File: src/rtl/alu_pkg.sv
// alu_pkg: ALU control codes and sequencer state encoding shared by the ALU and its controller.
// Revision 1.0
`default_nettype none

package alu_pkg;

  localparam logic [3:0] ALU_AND  = 4'b0000;
  localparam logic [3:0] ALU_OR   = 4'b0001;
  localparam logic [3:0] ALU_ADD  = 4'b0010;
  localparam logic [3:0] ALU_SLE  = 4'b0011;
  localparam logic [3:0] ALU_SUB  = 4'b0110;
  localparam logic [3:0] ALU_SLT  = 4'b0111;
  localparam logic [3:0] ALU_SRA  = 4'b1000;
  localparam logic [3:0] ALU_SRAV = 4'b1001;
  localparam logic [3:0] ALU_MUL  = 4'b1100;

  typedef enum logic [1:0] {
    ST_IDLE = 2'd0,
    ST_MUL  = 2'd1,
    ST_DONE = 2'd2
  } state_t;

endpackage

`default_nettype wire

File: src/rtl/alu_comb.sv
// alu_comb: single-cycle ALU datapath for every non-multiply control code.
// Revision 1.0
`default_nettype none

module alu_comb
  import alu_pkg::*;
#(
  parameter int WIDTH = 32
) (
  input  logic [3:0]       ctrl,
  input  logic [WIDTH-1:0] src1,
  input  logic [WIDTH-1:0] src2,
  input  logic [4:0]       shamt,
  output logic [WIDTH-1:0] result,
  output logic             overflow
);

  logic [WIDTH-1:0] sum;
  logic [WIDTH-1:0] diff;
  logic             lt;
  logic             eq;

  assign sum  = src1 + src2;
  assign diff = src1 - src2;
  assign lt   = ($signed(src1) < $signed(src2));
  assign eq   = (src1 == src2);

  always_comb begin
    result   = '0;
    overflow = 1'b0;
    case (ctrl)
      ALU_AND:  result = src1 & src2;
      ALU_OR:   result = src1 | src2;
      ALU_ADD: begin
        result   = sum;
        overflow = (src1[WIDTH-1] == src2[WIDTH-1]) && (sum[WIDTH-1] != src1[WIDTH-1]);
      end
      ALU_SUB: begin
        result   = diff;
        overflow = (src1[WIDTH-1] != src2[WIDTH-1]) && (diff[WIDTH-1] != src1[WIDTH-1]);
      end
      ALU_SLT:  result = {{(WIDTH-1){1'b0}}, lt};
      ALU_SLE:  result = {{(WIDTH-1){1'b0}}, lt | eq};
      ALU_SRA:  result = $signed(src2) >>> shamt;
      ALU_SRAV: result = $signed(src2) >>> src1[4:0];
      // Multiply is handled by the sequencer; unknown codes yield zero.
      default: begin
        result   = '0;
        overflow = 1'b0;
      end
    endcase
  end

endmodule

`default_nettype wire

File: src/rtl/alu_seq.sv
// alu_seq: multi-cycle ALU with start/ready/valid handshake and WIDTH-iteration shift-add multiply.
// Revision 1.0
`default_nettype none

module alu_seq
  import alu_pkg::*;
#(
  parameter int WIDTH = 32,
  parameter int CW    = 6
) (
  input  logic             clk_i,
  input  logic             rst_i,
  input  logic             start_i,
  input  logic [3:0]       ctrl_i,
  input  logic [WIDTH-1:0] src1_i,
  input  logic [WIDTH-1:0] src2_i,
  input  logic [4:0]       shamt_i,
  output logic             ready_o,
  output logic             valid_o,
  output logic [WIDTH-1:0] result_o,
  output logic             zero_o,
  output logic             overflow_o
);

  state_t           state;
  state_t           state_nxt;
  logic             accept;
  logic             mul_last;
  logic [WIDTH-1:0] mcand;
  logic [WIDTH-1:0] mplier;
  logic [WIDTH-1:0] acc;
  logic [WIDTH-1:0] acc_step;
  logic [CW-1:0]    count;
  logic [WIDTH-1:0] comb_result;
  logic             comb_overflow;

  alu_comb #(.WIDTH(WIDTH)) u_comb (
    .ctrl     (ctrl_i),
    .src1     (src1_i),
    .src2     (src2_i),
    .shamt    (shamt_i),
    .result   (comb_result),
    .overflow (comb_overflow)
  );

  assign acc_step = mplier[0] ? (acc + mcand) : acc;
  assign mul_last = (count == CW'(WIDTH - 1));

  always_ff @(posedge clk_i or negedge rst_i) begin
    if (!rst_i) state <= ST_IDLE;
    else        state <= state_nxt;
  end

  always_comb begin
    state_nxt = state;
    ready_o   = 1'b0;
    valid_o   = 1'b0;
    accept    = 1'b0;
    case (state)
      ST_IDLE: begin
        ready_o = 1'b1;
        if (start_i) begin
          accept    = 1'b1;
          state_nxt = (ctrl_i == ALU_MUL) ? ST_MUL : ST_DONE;
        end
      end
      ST_MUL: begin
        if (mul_last) state_nxt = ST_DONE;
      end
      ST_DONE: begin
        valid_o   = 1'b1;
        state_nxt = ST_IDLE;
      end
      default: state_nxt = ST_IDLE;
    endcase
  end

  // Result registers only change on a completion; they hold between operations.
  always_ff @(posedge clk_i or negedge rst_i) begin
    if (!rst_i) begin
      result_o   <= '0;
      zero_o     <= 1'b1;
      overflow_o <= 1'b0;
      mcand      <= '0;
      mplier     <= '0;
      acc        <= '0;
      count      <= '0;
    end else if (accept) begin
      if (ctrl_i == ALU_MUL) begin
        mcand  <= src1_i;
        mplier <= src2_i;
        acc    <= '0;
        count  <= '0;
      end else begin
        result_o   <= comb_result;
        zero_o     <= (comb_result == '0);
        overflow_o <= comb_overflow;
      end
    end else if (state == ST_MUL) begin
      acc    <= acc_step;
      mcand  <= mcand << 1;
      mplier <= mplier >> 1;
      count  <= count + CW'(1);
      if (mul_last) begin
        result_o   <= acc_step;
        zero_o     <= (acc_step == '0);
        overflow_o <= 1'b0;
      end
    end
  end

endmodule

`default_nettype wire

File: config.mk
export PLATFORM = ihp-sg13g2
export DESIGN_NAME = alu_seq
export DESIGN_NICKNAME = d
export VERILOG_FILES = /design/src/rtl/alu_pkg.sv /design/src/rtl/alu_comb.sv /design/src/rtl/alu_seq.sv
export SDC_FILE = /design/constraint.sdc
export NUM_CORES = 1
export LEC_CHECK = 0
export ABC_AREA = 1
export BUFFER_PORTS_ARGS = -buffer_cell sg13g2_buf_2
export CAP_MARGIN = 5
export CORE_MARGIN = 25
export CORE_UTILIZATION = 30
export DETAILED_ROUTE_END_ITERATION = 12
export GPL_TIMING_DRIVEN = 0
export PLACE_DENSITY_LB_ADDON = 0.12
export SYNTH_ARGS = -nofsm -noshare
export SYNTH_HDL_FRONTEND = slang
export SYNTH_SLANG_ARGS = --single-unit
File: constraint.sdc
create_clock -name clk_i -period 2.6 [get_ports clk_i]
set_input_delay 0.13 -clock clk_i [delete_from_list [all_inputs] [get_ports clk_i]]
set_output_delay 0.13 -clock clk_i [all_outputs]
set_load 0.1 [all_outputs]
==> results of run 1 <==
[layout by cell type (no fill, tap or decap), types with 6 or more instances in the layout]
cell type,instances
sg13g2_nor2b_1,25
sg13g2_nor2_1,329
sg13g2_o21ai_1,228
sg13g2_inv_1,259
sg13g2_nand2_1,492
sg13g2_a22oi_1,31
sg13g2_a21oi_1,222
sg13g2_buf_8,22
sg13g2_dfrbpq_1,134
sg13g2_xnor2_1,17
sg13g2_nand2_2,180
sg13g2_nor2_2,20
sg13g2_nand3_1,171
sg13g2_a21o_1,14
sg13g2_nand4_1,11
sg13g2_a21oi_2,19
sg13g2_inv_2,16
sg13g2_buf_4,18
sg13g2_nor3_1,8
sg13g2_buf_16,60
sg13g2_buf_2,122
sg13g2_nand2b_1,26
sg13g2_xor2_1,10
sg13g2_buf_1,334
sg13g2_and2_1,16
sg13g2_nand2b_2,8
sg13g2_nand3b_1,6
sg13g2_a221oi_1,10
[Yosys cell counts]
cell / instances
sg13g2_nor2_1: 340
sg13g2_nand2_1: 528
sg13g2_buf_16: 3
sg13g2_and2_1: 16
sg13g2_or3_1: 1
sg13g2_buf_8: 16
sg13g2_buf_4: 11
sg13g2_o21ai_1: 228
sg13g2_dfrbpq_1: 138
sg13g2_nor2b_1: 26
sg13g2_xor2_1: 10
sg13g2_a21oi_1: 235
sg13g2_nand2b_1: 29
sg13g2_buf_2: 16
sg13g2_a22oi_1: 31
sg13g2_nand2b_2: 5
sg13g2_a21o_1: 14
sg13g2_inv_1: 257
sg13g2_nor4_1: 4
sg13g2_inv_4: 3
sg13g2_nor3_1: 9
sg13g2_nor2b_2: 4
sg13g2_mux2_1: 4
sg13g2_inv_2: 9
sg13g2_a21oi_2: 6
sg13g2_nor2_2: 9
sg13g2_nand3_1: 171
sg13g2_nand3b_1: 6
sg13g2_nand2_2: 144
sg13g2_nor3_2: 4
sg13g2_xnor2_1: 17
sg13g2_nand4_1: 11
sg13g2_a221oi_1: 10
sg13g2_and3_1: 4
sg13g2_dlygate4sd2_1: 1
sg13g2_buf_1: 103
[worst max-delay path, delay by kind of cell]
| family | cells | cell delay, ps |
|---|---|---|
| buf+inv | 31 | 2420 |
| simple gates | 10 | 900 |
| compound gates | 2 | 150 |
[path summary, 6_finish.rpt]
path / from / endpoint / slack [ps] / depth (start not counted)
setup reg to reg: mplier[0]$_DFFE_PN0P_ / zero_o$_DFFE_PN1P_ / -610 / 33
setup / recovery: ctrl_i[2] / result_o[7]$_DFFE_PN0P_ / -850 / 43
max in group asynchronous: rst_i / mcand[13]$_DFFE_PN0P_ / 1510 / 5
min in group asynchronous: rst_i / result_o[12]$_DFFE_PN0P_ / 260 / 2
hold reg to reg: result_o[6]$_DFFE_PN0P_ / result_o[6]$_DFFE_PN0P_ / 280 / 2
hold / removal: src1_i[4] / mcand[4]$_DFFE_PN0P_ / 100 / 3
[logic make-up (layout without fill, tap and decap cells)]
family	after synthesis	count (layout)	synth area share [%]
and+or+nand+nor	1311	1311	41.31
AOI/OAI and AO/OA	524	524	19.04
buffers and inverters	419	836	11.84
DFF	138	138	26.02
xor gates and xnor gates	27	27	1.508
muxes	4	4	0.2793
[per-layer routing]
metal	routed length, um	share of wire, %	vias up	GRT usage (%)
Metal1	-	-	8696	-
Metal2	45900	49	8313	24.68
Metal3	41690	44	699	16.13
Metal4	6532	6.9	6	0.4345
Metal5	18	0.019	-	0
[sequential cells by signal, indices dropped and copies added, names as in the netlist]
name,flops
acc,32
count,6
mcand,32
mplier,32
overflow_o,1
result_o,32
state,2
zero_o,1
[per-stage QoR]
stage          instances  total power (uW)  setup slack, ps  setup TNS (ps)  utilization, %
2_1_floorplan       2423              7973           -53.43          -53.43               -
3_3_place_gp        2495              9200           -998.7           -5889           31.15
3_5_place_dp        2620              9344            -2125          -51010           32.21
4_1_cts             2769             13250           -713.6           -2392           36.23
5_1_grt             2840             14120            -1097           -8848           37.21
6_report            2840             13430           -846.7           -4442           37.21
[area by class of cell]
class,instances,share of cell area [%]
flip-flops and latches,138,21.27
clock buffers,49,6.986
plain buffers,148,5.252
inverters,269,4.784
repair buffers,360,9.911
multi-input cells,1866,51.63
clock inverters,10,0.1711
[power breakdown]
part	internal (uW)	switching, uW
clock network	2740	966
logic	1740	3450
registers	4110	422
total	8590	4840
[repair_timing]
item                       4_1_cts  5_1_grt
pin swaps                       41       61
setup endpoints to repair      109       87
gates resized for setup        101       74
cloned                           0        0
setup buffers                  106       88
==> flow_summary.rst, run 1 <==
.. list-table::
   :header-rows: 1

   * - Metric
     - Value
   * - Outcome
     - finished, violations left
   * - Violations in the final reports
     - max-fanout violations, negative setup slack
   * - Part of the cycle the worst path needs
     - 132.6%
   * - Largest clock skew in the final design
     - 4.253 ps
   * - Number of synthesized register bits
     - 138
   * - Count of antenna diodes in the layout
     - 0
   * - Tap cells
     - 0
   * - CTS buffer count
     - 49
   * - Layout Nets
     - 2,908
   * - Pwr dens
     - 422.0 nW/um^2
   * - Layout Cell Area excl Fill
     - 31,820 um^2
   * - Data required, critical path
     - 2750 ps
   * - Number of max-capacitance violations reported
     - 0
   * - Highest attainable clock frequency
     - roughly 290 MHz
   * - Final HPWL DP
     - 79,430 um
   * - Residual DRC count
     - 0
   * - DRC marker count from the first detailed-route iteration
     - 1,205
   * - Vias after detailed routing
     - 17,710
   * - Type of the tightest min-delay check
     - input port to flip-flop
   * - Final worst setup slack
     - -846.7 ps
   * - Number of max-fanout violations in the final report
     - 1
   * - Unrepaired setup endpoints after global routing
     - true
   * - Static leakage
     - between 3 and 4 uW
   * - Filler cell count
     - slightly below 6,000
   * - Most numerous cell on the critical path
     - sg13g2_buf_1
   * - Number of pins exceeding their max-slew limit in the final report
     - 0
   * - Syn-to-layout area delta
     - 22.45%
   * - Signal arrival time at the worst endpoint
     - 3590 ps
   * - Setup crit start kind
     - input port
   * - Multi-input gate area
     - approximately 16,000 um^2
   * - I/O pin count
     - 112
   * - Number of sinks driven by the clock tree
     - 138
   * - Proportion of netlist area held by the largest area contributor
     - 26.02%
   * - Biggest area contributors in the synthesized netlist
     - sg13g2_dfrbpq_1 26%, sg13g2_nand2_1 15%, sg13g2_nor2_1 9.5%
   * - Rel. slew slack
     - 82.98%
   * - Minimum clock period after layout
     - roughly 3400 ps
   * - Hold violation count in the final report
     - 0
   * - Synthesized area
     - roughly 26,000 um^2
   * - Peak per-stage delay on the critical path
     - 160 ps
   * - Final hold slack
     - 95.26 ps
   * - Initial Utilization
     - 30.39%
   * - Kind of end point of the critical path
     - flip-flop
   * - Hold buffers post-CTS
     - 0
   * - Routability cong.
     - 0.5127
   * - Number of unique standard cell types used by synthesis
     - 36
   * - Transition time at the pin with the least slew margin
     - about 430 ps
   * - Clock Tree Root
     - sg13g2_buf_16
   * - Maximum net fanout on the critical path
     - 8
   * - Die Span X
     - 344.3 um
   * - Area after detailed placement
     - 27,540 um^2
   * - Largest net degree at the start of global routing
     - 17
   * - Maximum clock path buffer count
     - 3
   * - Max stage delay cell, worst path
     - sg13g2_nand3_1
   * - Share of post-route cells with drive strength above 1
     - roughly 17%
   * - Average footprint of a synthesized cell
     - 10.72 um^2
   * - Final setup violation count
     - 14
   * - Synthesized Nets
     - between 2,000 and 2,500
   * - Deepest level of the CTS H-tree
     - 5
   * - Cell type with the largest total area after synthesis
     - sg13g2_dfrbpq_1
   * - First-pass GRT wire length
     - 131,700 um
   * - Vert. Die Dim
     - 344.3 um
   * - Via count of the first global-routing pass
     - 16,760
   * - Die ar.
     - 118,500 um^2
   * - Antenna violations before repair
     - 0
   * - Placement Rows
     - 77
   * - Proportion of synthesized chip area in sequential cells
     - 26.02%
   * - Maximum resistive drop on vdd
     - between 0.009 and 0.01 V
   * - Critical setup path kind
     - input port to flip-flop
   * - Final routed wirelength across all metal layers
     - 94,140 um
   * - Core area
     - 85,500 um^2
   * - TritonCTS clock tree
     - built
   * - DR WL/cell
     - 33.15 um
   * - Cell count after synthesis
     - 2,423
   * - Post-DRT Antenna Nets
     - 0
   * - Length of the first detailed-routing pass in iterations
     - 5
   * - Seq. cell area
     - 6768 um^2
   * - Port bufs
     - 72
   * - Post-CTS clock slew at the launch and capture registers of the worst setup and hold paths
     - 20 ps
   * - Vias per Instance
     - between 6 and 7
   * - Clock insertion delay at the later pin of the skew report
     - about 290 ps
   * - Ys Warns
     - 1
   * - Global route overflow
     - 0
   * - GRT Overall Usage
     - 10.10%
Power figures use the tool's default switching activity.
==> run 2: changes to the inputs <==
--- a/config.mk
+++ b/config.mk
@@ -5,7 +5,6 @@
 export SDC_FILE = /design/constraint.sdc
 export NUM_CORES = 1
 export LEC_CHECK = 0
-export ABC_AREA = 1
 export BUFFER_PORTS_ARGS = -buffer_cell sg13g2_buf_2
 export CAP_MARGIN = 5
 export CORE_MARGIN = 25
@@ -13,6 +12,7 @@
 export DETAILED_ROUTE_END_ITERATION = 12
 export GPL_TIMING_DRIVEN = 0
 export PLACE_DENSITY_LB_ADDON = 0.12
+export SLEW_MARGIN = 30
 export SYNTH_ARGS = -nofsm -noshare
 export SYNTH_HDL_FRONTEND = slang
 export SYNTH_SLANG_ARGS = --single-unit
==> flow_summary.rst, run 2 <==
.. list-table::
   :header-rows: 1

   * - Metric
     - Value
   * - Final routed wirelength across all metal layers
     - 124,300 um (+32%)
   * - Filler cell count
     - 6,878 (+18%)
   * - Die Span X
     - 369.3 um (+7.3%)
   * - Kind of end point of the critical path
     - flip-flop
   * - Most numerous cell on the critical path
     - sg13g2_buf_2
   * - Transition time at the pin with the least slew margin
     - 536.0 ps (+109.4 ps)
   * - Placement Rows
     - 84 (+9.1%)
   * - DR WL/cell
     - 42.01 um (+27%)
   * - Maximum clock path buffer count
     - 3 (unchanged)
   * - GRT Overall Usage
     - 11.51% (+1.4 points)
   * - Maximum net fanout on the critical path
     - 8 (unchanged)
   * - Deepest level of the CTS H-tree
     - 5 (unchanged)
   * - Flip-flop cell with the highest count after synthesis
     - sg13g2_dfrbpq_1
   * - Top cell family by delay on the critical path
     - simple AND/OR/NAND/NOR gates
   * - Commonest cells after routing, fill and taps aside
     - 465 x sg13g2_buf_1, 313 x sg13g2_o21ai_1, 291 x sg13g2_nand2_1
   * - Routability cong.
     - 0.5125 (about the same)
   * - Minimum clock period after layout
     - 3184 ps (-263.2 ps)
   * - Average footprint of a synthesized cell
     - 12.06 um^2 (+12%)
   * - Post-DRT Antenna Nets
     - 0 (unchanged)
   * - Vias per Instance
     - 7.129 (+14%)
   * - Share of post-route cells with drive strength above 1
     - 12.70% (-4.3 points)
   * - I/O pin count
     - 112 (unchanged)
   * - Port bufs
     - 54 (-25%)
   * - Number of pins exceeding their max-slew limit in the final report
     - 0 (unchanged)
   * - Power Internal
     - 8973 uW (+4.5%)
   * - Clock insertion delay at the later pin of the skew report
     - 330 ps (+40 ps)
   * - Biggest area contributors in the synthesized netlist
     - sg13g2_dfrbpq_1 22%, sg13g2_o21ai_1 9.3%, sg13g2_nand2_1 7.0%
   * - Pwr dens
     - 390.5 nW/um^2 (-7.5%)
   * - Critical setup path kind
     - input port to flip-flop
   * - Maximum resistive drop on vdd
     - 0.02333 V (+140%)
   * - Largest net degree at the start of global routing
     - 17 (unchanged)
   * - Final worst setup slack
     - -583.5 ps (+263.2 ps)
   * - Type of the tightest min-delay check
     - input port to flip-flop
   * - Setup crit start kind
     - input port
   * - Unrepaired setup endpoints after global routing
     - true
   * - Cell type with the largest total area after synthesis
     - sg13g2_dfrbpq_1
   * - Part of the cycle the worst path needs
     - 122.4% (-10 points)
   * - Die ar.
     - 136,400 um^2 (+15%)
   * - Clock Tree Root
     - sg13g2_buf_16
   * - DRC marker count from the first detailed-route iteration
     - 2,078 (+72%)
   * - CTS buffer count
     - 49 (unchanged)
   * - Antenna violations before repair
     - 0 (unchanged)
   * - Largest clock skew in the final design
     - 32.15 ps (+27.89 ps)
   * - Hold violation count in the final report
     - 0 (unchanged)
   * - Relative contribution of the clock network to total power
     - 26.8% (-0.8 points)
   * - Number of unique standard cell types used by synthesis
     - 39 (+8.3%)
   * - Vert. Die Dim
     - 369.3 um (+7.3%)
   * - Data required, critical path
     - 2790 ps (+40 ps)
   * - Hold buffers post-CTS
     - 0 (unchanged)
   * - Cell count after synthesis
     - 2,536 (+4.7%)
   * - Total chip power
     - 14,310 uW (+6.6%)
   * - Number of standard cells in the final layout excluding fillers
     - 2,960 (+4.2%)
   * - Portion of total power attributed to combinational logic
     - 43.2% (+4.6 points)
   * - Final HPWL DP
     - 103,200 um (+30%)
   * - Most common library cell in the layout ignoring fill and taps
     - sg13g2_buf_1
   * - Proportion of synthesized chip area in sequential cells
     - 22.10% (-3.9 points)
   * - Outcome
     - finished, violations left
   * - Core area
     - 101,200 um^2 (+18%)
   * - Synthesized Nets
     - 2,612 (+4.5%)
   * - Proportion of netlist area held by the largest area contributor
     - 22.10% (-3.9 points)
   * - Max stage delay cell, worst path
     - sg13g2_nand4_1
   * - Initial Utilization
     - 30.22% (-0.17 points)
   * - Syn-to-layout area delta
     - 19.82%
   * - Number of max-capacitance violations reported
     - 0 (unchanged)
   * - First-pass GRT wire length
     - 170,800 um (+30%)
   * - Share of total power in sequential cells
     - 30.0% (-3.7 points)
   * - Static leakage
     - 4.192 uW (+20%)
   * - Dominant cell by count in the synthesized netlist
     - sg13g2_o21ai_1
   * - Post-CTS clock slew at the launch and capture registers of the worst setup and hold paths
     - 20 ps (about the same)
   * - Synthesized area
     - 30,590 um^2 (+18%)
   * - Layout Nets
     - 3,028 (+4.1%)
   * - Violations in the final reports
     - max-fanout violations, negative setup slack
   * - Worst slack, placed
     - -2419 ps (-293.9 ps)
   * - Most frequent cells after synthesis
     - 313 x sg13g2_o21ai_1, 294 x sg13g2_nand2_1, 231 x sg13g2_buf_1
   * - Residual DRC count
     - 0 (unchanged)
   * - Peak per-stage delay on the critical path
     - 280 ps (+120 ps)
   * - WP buf/inv
     - 10 (-68%)
   * - Length of the first detailed-routing pass in iterations
     - 5 (unchanged)
   * - Ys Warns
     - 1 (unchanged)
   * - Number of sinks driven by the clock tree
     - 138 (unchanged)
   * - Highest attainable clock frequency
     - 314.1 MHz (+8.3%)
   * - Tap cells
     - 0 (unchanged)
   * - Crit-path cells
     - buf_4 > buf_8 > nand3_1 > buf_2 > buf_4 > buf_2 > nor2_1 > a21oi_2 > buf_2 > buf_4 > buf_2 > buf_2 > mux2_1 > mux2_1 > a221oi_1 > nand3b_1 > buf_4 > nor4_2 > nand4_1 > nor3_1 > nand4_1 > nor4_2 > nor3_2
   * - Number of synthesized register bits
     - 138 (unchanged)
   * - Number of max-fanout violations in the final report
     - 1 (unchanged)
   * - Global route overflow
     - 0 (unchanged)
   * - Placed instance count
     - 2,781 (+6.1%)
   * - Rel. slew slack
     - 78.62% (-4.4 points)
   * - NetSw
     - 5335 uW (+10%)
   * - Signal arrival time at the worst endpoint
     - 3370 ps (-220 ps)
   * - Final setup violation count
     - 15 (+1)
   * - Vias after detailed routing
     - 21,100 (+19%)
   * - Count of antenna diodes in the layout
     - 0 (unchanged)
   * - TritonCTS clock tree
     - built
   * - Fraction of power spent switching nets
     - 37.27% (+1.3 points)
   * - Via count of the first global-routing pass
     - 19,720 (+18%)
## run 2: cell types whose count changed in the layout (fill, tap and decap cells not counted), sizes merged, moves of 57 or more
cell,change
buf,+196
nor3,+69
inv,-147
nand2,-375
nand3,-87
o21ai,+85
nor2,-122
a221oi,+57
## run 2: final timing paths
| check | from | to | slack (ps) | cells past startpoint |
|---|---|---|---|---|
| worst max-delay path | ctrl_i[0] | zero_o$_DFFE_PN1P_ | -580 | 23 |
| worst min-delay path | src1_i[8] | mcand[8]$_DFFE_PN0P_ | 90 | 3 |
| worst max register to register | mcand[0]$_DFFE_PN0P_ | zero_o$_DFFE_PN1P_ | -570 | 22 |
| worst min register to register | mplier[7]$_DFFE_PN0P_ | mplier[7]$_DFFE_PN0P_ | 280 | 2 |
| max in group asynchronous | rst_i | result_o[6]$_DFFE_PN0P_ | 1110 | 6 |
| min in group asynchronous | rst_i | mplier[21]$_DFFE_PN0P_ | 580 | 3 |
## run 2: metal layers
metal | global-route usage, % | up-vias | wire length, um
Metal3 | 18.15 | 1060 | 54760
Metal4 | 1.363 | 14 | 10450
Metal2 | 27.57 | 10190 | 59050
Metal1 | - | 9839 | -
Metal5 | 0 | - | 81
## run 2: area by class of cell
type / instances / area (um^2) / area share (%)
Buffer: 321 / 3041 / 8.297
Clock buffer: 49 / 2223 / 6.065
Clock inverter: 10 / 54.43 / 0.1485
Inverter: 122 / 684.0 / 1.866
Multi-Input combinational cell: 1938 / 20400 / 55.66
Sequential cell: 138 / 6770 / 18.47
Timing Repair Buffer: 382 / 3480 / 9.496
## run 2: logic make-up (layout without fill, tap and decap cells)
| kind of cell | Yosys count | after routing | synth area share, % |
|---|---|---|---|
| and+or+nand+nor | 1047 | 1047 | 30.05 |
| muxes | 96 | 96 | 8.175 |
| AOI/OAI and AO/OA | 721 | 721 | 23.76 |
| buffers and inverters | 460 | 884 | 12.40 |
| DFF | 138 | 138 | 22.10 |
| xor gates and xnor gates | 74 | 74 | 3.512 |
## run 2: worst min-delay path, cell delays in order
cell and delay (ps):
sg13g2_buf_2 90, sg13g2_a21oi_1 90, sg13g2_o21ai_1 50
## run 2: timing repair
action	4_1_cts	5_1_grt
pin swaps	52	90
setup buffers	83	90
resized for setup	83	129
endpoints found under the setup margin	39	96
## run 2: stage by stage
| stage | instance area, um^2 | TNS [ps] | hold WS [ps] | utilization [%] |
|---|---|---|---|---|
| after global routing | 36650 | -6776 | 14.71 | 36.21 |
| after floorplan | 30590 | -123.9 | 227.0 | - |
| after detailed placement | 32470 | -38870 | 278.8 | 32.09 |
| after CTS | 35500 | -7817 | 0.4225 | 35.08 |
| after global placement | 31080 | -12290 | 274.8 | 30.72 |
| final | 36650 | -4532 | 86.19 | 36.21 |
## run 2: power groups by stage
| stage | sequential (uW) | clock [uW] | combinational, uW |
|---|---|---|---|
| floorplan | 4670 | 0 | 3520 |
| global placement | 4320 | 0 | 5380 |
| detailed placement | 4310 | 0 | 5680 |
| CTS | 4300 | 3860 | 5850 |
| global route | 4350 | 3980 | 6660 |
| finish | 4300 | 3840 | 6180 |
==> run 3: changes to the inputs <==
--- a/config.mk
+++ b/config.mk
@@ -12,6 +12,7 @@
 export DETAILED_ROUTE_END_ITERATION = 12
 export GPL_TIMING_DRIVEN = 0
 export PLACE_DENSITY_LB_ADDON = 0.12
+export SKIP_LAST_GASP = 1
 export SLEW_MARGIN = 30
 export SYNTH_ARGS = -nofsm -noshare
 export SYNTH_HDL_FRONTEND = slang
==> flow_summary.rst, run 3 (synthesis gave the netlist of run 2 again) <==
.. list-table::
   :header-rows: 1

   * - Metric
     - Value
   * - Commonest cells after routing, fill and taps aside
     - 466 x sg13g2_buf_1, 313 x sg13g2_o21ai_1, 291 x sg13g2_nand2_1
   * - DR WL/cell
     - 41.99 um (about the same)
   * - Die ar.
     - 136,400 um^2 (unchanged)
   * - Number of max-capacitance violations reported
     - 0 (unchanged)
   * - Kind of end point of the critical path
     - flip-flop
   * - Minimum clock period after layout
     - 3204 ps (+20.74 ps)
   * - CTS buffer count
     - 49 (unchanged)
   * - Most common library cell in the layout ignoring fill and taps
     - sg13g2_buf_1
   * - Die Span X
     - 369.3 um (unchanged)
   * - Largest clock skew in the final design
     - 34.40 ps (+2.255 ps)
   * - Top layer used by detailed routing
     - Metal5
   * - Number of standard cells in the final layout excluding fillers
     - 2,960 (unchanged)
   * - Share of total power in sequential cells
     - 30.0% (about the same)
   * - Placed instance count
     - 2,781 (unchanged)
   * - Transition time at the pin with the least slew margin
     - 516.3 ps (-19.69 ps)
   * - Setup crit start kind
     - input port
   * - Post-CTS clock slew at the launch and capture registers of the worst setup and hold paths
     - 20 ps (about the same)
   * - Pwr dens
     - 390.3 nW/um^2 (about the same)
   * - Length of the first detailed-routing pass in iterations
     - 5 (unchanged)
   * - Placement Rows
     - 84 (unchanged)
   * - Type of the tightest min-delay check
     - input port to flip-flop
   * - Fraction of power spent switching nets
     - 37.23% (-0.044 points)
   * - Maximum clock path buffer count
     - 3 (unchanged)
   * - Violations in the final reports
     - max-fanout violations, negative setup slack
   * - Tap cells
     - 0 (unchanged)
   * - Filler cell count
     - 6,879 (+0.015%)
   * - Number of max-fanout violations in the final report
     - 1 (unchanged)
   * - Part of the cycle the worst path needs
     - 123.2% (+0.80 points)
   * - Initial Utilization
     - 30.22% (unchanged)
   * - Final routed wirelength across all metal layers
     - 124,300 um (about the same)
   * - Maximum resistive drop on vdd
     - 0.02349 V (+0.67%)
   * - Routability cong.
     - 0.5125 (unchanged)
   * - Multi-input gate area
     - 20,390 um^2 (about the same)
   * - Metal2 wire length
     - 58,280 um (-1.3%)
   * - Relative contribution of the clock network to total power
     - 26.8% (about the same)
   * - WP buf/inv
     - 10 (unchanged)
   * - Number of pins exceeding their max-slew limit in the final report
     - 0 (unchanged)
   * - Data required, critical path
     - 2790 ps (about the same)
   * - Area after detailed placement
     - 32,470 um^2 (unchanged)
   * - Core area
     - 101,200 um^2 (unchanged)
   * - Post-DRT Antenna Nets
     - 0 (unchanged)
   * - Deepest level of the CTS H-tree
     - 5 (unchanged)
   * - Final hold slack
     - 81.49 ps (-4.700 ps)
   * - Global route overflow
     - 0 (unchanged)
   * - Final setup violation count
     - 15 (unchanged)
   * - Residual DRC count
     - 0 (unchanged)
   * - Rel. slew slack
     - 79.41% (+0.79 points)
   * - Reg2Reg Setup Slack
     - -590 ps (-20 ps)
   * - Worst slack, placed
     - -2419 ps (unchanged)
   * - Seq. cell area
     - 6770 um^2 (unchanged)
   * - Max stage delay cell, worst path
     - sg13g2_nand4_1
   * - Maximum net fanout on the critical path
     - 8 (unchanged)
   * - Port bufs
     - 54 (unchanged)
   * - NetSw
     - 5323 uW (-0.21%)
   * - Layout Cell Area excl Fill
     - 36,640 um^2 (about the same)
   * - Crit-path cells
     - buf_4 > buf_8 > nand3_1 > buf_2 > buf_4 > buf_2 > nor2_1 > a21oi_2 > buf_2 > buf_4 > buf_2 > buf_2 > mux2_1 > mux2_1 > a221oi_1 > nand3b_1 > buf_4 > nor4_2 > nand4_1 > nor3_1 > nand4_1 > nor4_2 > nor3_2
   * - Critical setup path kind
     - input port to flip-flop
   * - Vias after detailed routing
     - 21,130 (+0.16%)
   * - GRT Overall Usage
     - 11.51% (unchanged)
   * - Highest attainable clock frequency
     - 312.1 MHz (-0.65%)
   * - Final worst setup slack
     - -604.3 ps (-20.74 ps)
   * - Signal arrival time at the worst endpoint
     - 3390 ps (+20 ps)
   * - Syn-to-layout area delta
     - 19.79% (about the same)
   * - First-pass GRT wire length
     - 170,800 um (unchanged)
   * - Hold buffers post-CTS
     - 0 (unchanged)
   * - Static leakage
     - 4.192 uW (about the same)
   * - Layout Nets
     - 3,028 (unchanged)
   * - Antenna violations before repair
     - 0 (unchanged)
   * - TritonCTS clock tree
     - built
   * - Metal4 wire length
     - 11,140 um (+6.6%)
   * - Final HPWL DP
     - 103,200 um (unchanged)
   * - I/O pin count
     - 112 (unchanged)
   * - Wire length on Metal3
     - 54,690 um (-0.13%)
   * - Portion of total power attributed to combinational logic
     - 43.1% (about the same)
   * - Number of sinks driven by the clock tree
     - 138 (unchanged)
   * - Vert. Die Dim
     - 369.3 um (unchanged)
   * - Hold violation count in the final report
     - 0 (unchanged)
   * - Unrepaired setup endpoints after global routing
     - true
   * - Vias per Instance
     - 7.140 (+0.16%)
   * - Most numerous cell on the critical path
     - sg13g2_buf_2
   * - Largest net degree at the start of global routing
     - 17 (unchanged)
   * - Power Internal
     - 8971 uW (about the same)
   * - Peak per-stage delay on the critical path
     - 300 ps (+20 ps)
   * - Share of post-route cells with drive strength above 1
     - 12.60% (-0.10 points)
   * - Outcome
     - finished, violations left
   * - Via count of the first global-routing pass
     - 19,720 (unchanged)
   * - Top cell family by delay on the critical path
     - simple AND/OR/NAND/NOR gates
   * - Count of antenna diodes in the layout
     - 0 (unchanged)
   * - DRC marker count from the first detailed-route iteration
     - 2,041 (-1.8%)
   * - Clock insertion delay at the later pin of the skew report
     - 330 ps (about the same)
   * - Clock Tree Root
     - sg13g2_buf_16
run 3: cell type report:
cell class / instances / share of cell area, %
buffer: 321 / 8.299
inverter: 122 / 1.867
sequential: 138 / 18.48
clock inverter: 10 / 0.1486
multi-input combinational: 1938 / 55.65
clock buffer: 49 / 6.066
timing repair buffer: 382 / 9.493
run 3: power groups by stage:
stage	clock [uW]	sequential [uW]	combinational (uW)
2_1_floorplan	0	4670	3520
3_3_place_gp	0	4320	5380
6_report	3830	4300	6170
5_1_grt	3980	4350	6660
4_1_cts	3860	4300	5850
3_5_place_dp	0	4310	5680
run 3: worst reg2reg max path: cells and delay by family (launching register included):
| family | cells | stage delay, ps |
|---|---|---|
| AOI/OAI and AO/OA | 6 | 810 |
| buffers and inverters | 7 | 790 |
| and+or+nand+nor | 9 | 1280 |
| DFF | 1 | 180 |
run 3: stage by stage:
step | total power, uW | utilization, % | setup TNS [ps]
after floorplan | 8186 | - | -123.9
after global placement | 9695 | 30.72 | -12290
after detailed placement | 9992 | 32.09 | -38870
after CTS | 14010 | 35.08 | -7817
after global routing | 14990 | 36.21 | -6779
final | 14300 | 36.21 | -4663
run 3: repair_timing:
action                     in CTS  in global routing
resized for setup              83                126
setup buffers                  83                 90
setup endpoints to repair      39                 96
pin swaps                      52                 90
run 3: routing by layer:
layer | global-route usage, % | up-vias
Metal3 | 18.15 | 1130
Metal1 | - | 9842
Metal5 | 0 | -
Metal4 | 1.363 | 15
Metal2 | 27.57 | 10150
run 3: final timing paths:
path / depth (start not counted) / startpoint / to
max: 23 / ctrl_i[0] / zero_o$_DFFE_PN1P_
min: 3 / src1_i[8] / mcand[8]$_DFFE_PN0P_
min reg2reg: 2 / mplier[7]$_DFFE_PN0P_ / mplier[7]$_DFFE_PN0P_
min in group asynchronous: 3 / rst_i / mplier[21]$_DFFE_PN0P_
max in group asynchronous: 6 / rst_i / result_o[6]$_DFFE_PN0P_
max reg2reg: 22 / mcand[0]$_DFFE_PN0P_ / zero_o$_DFFE_PN1P_
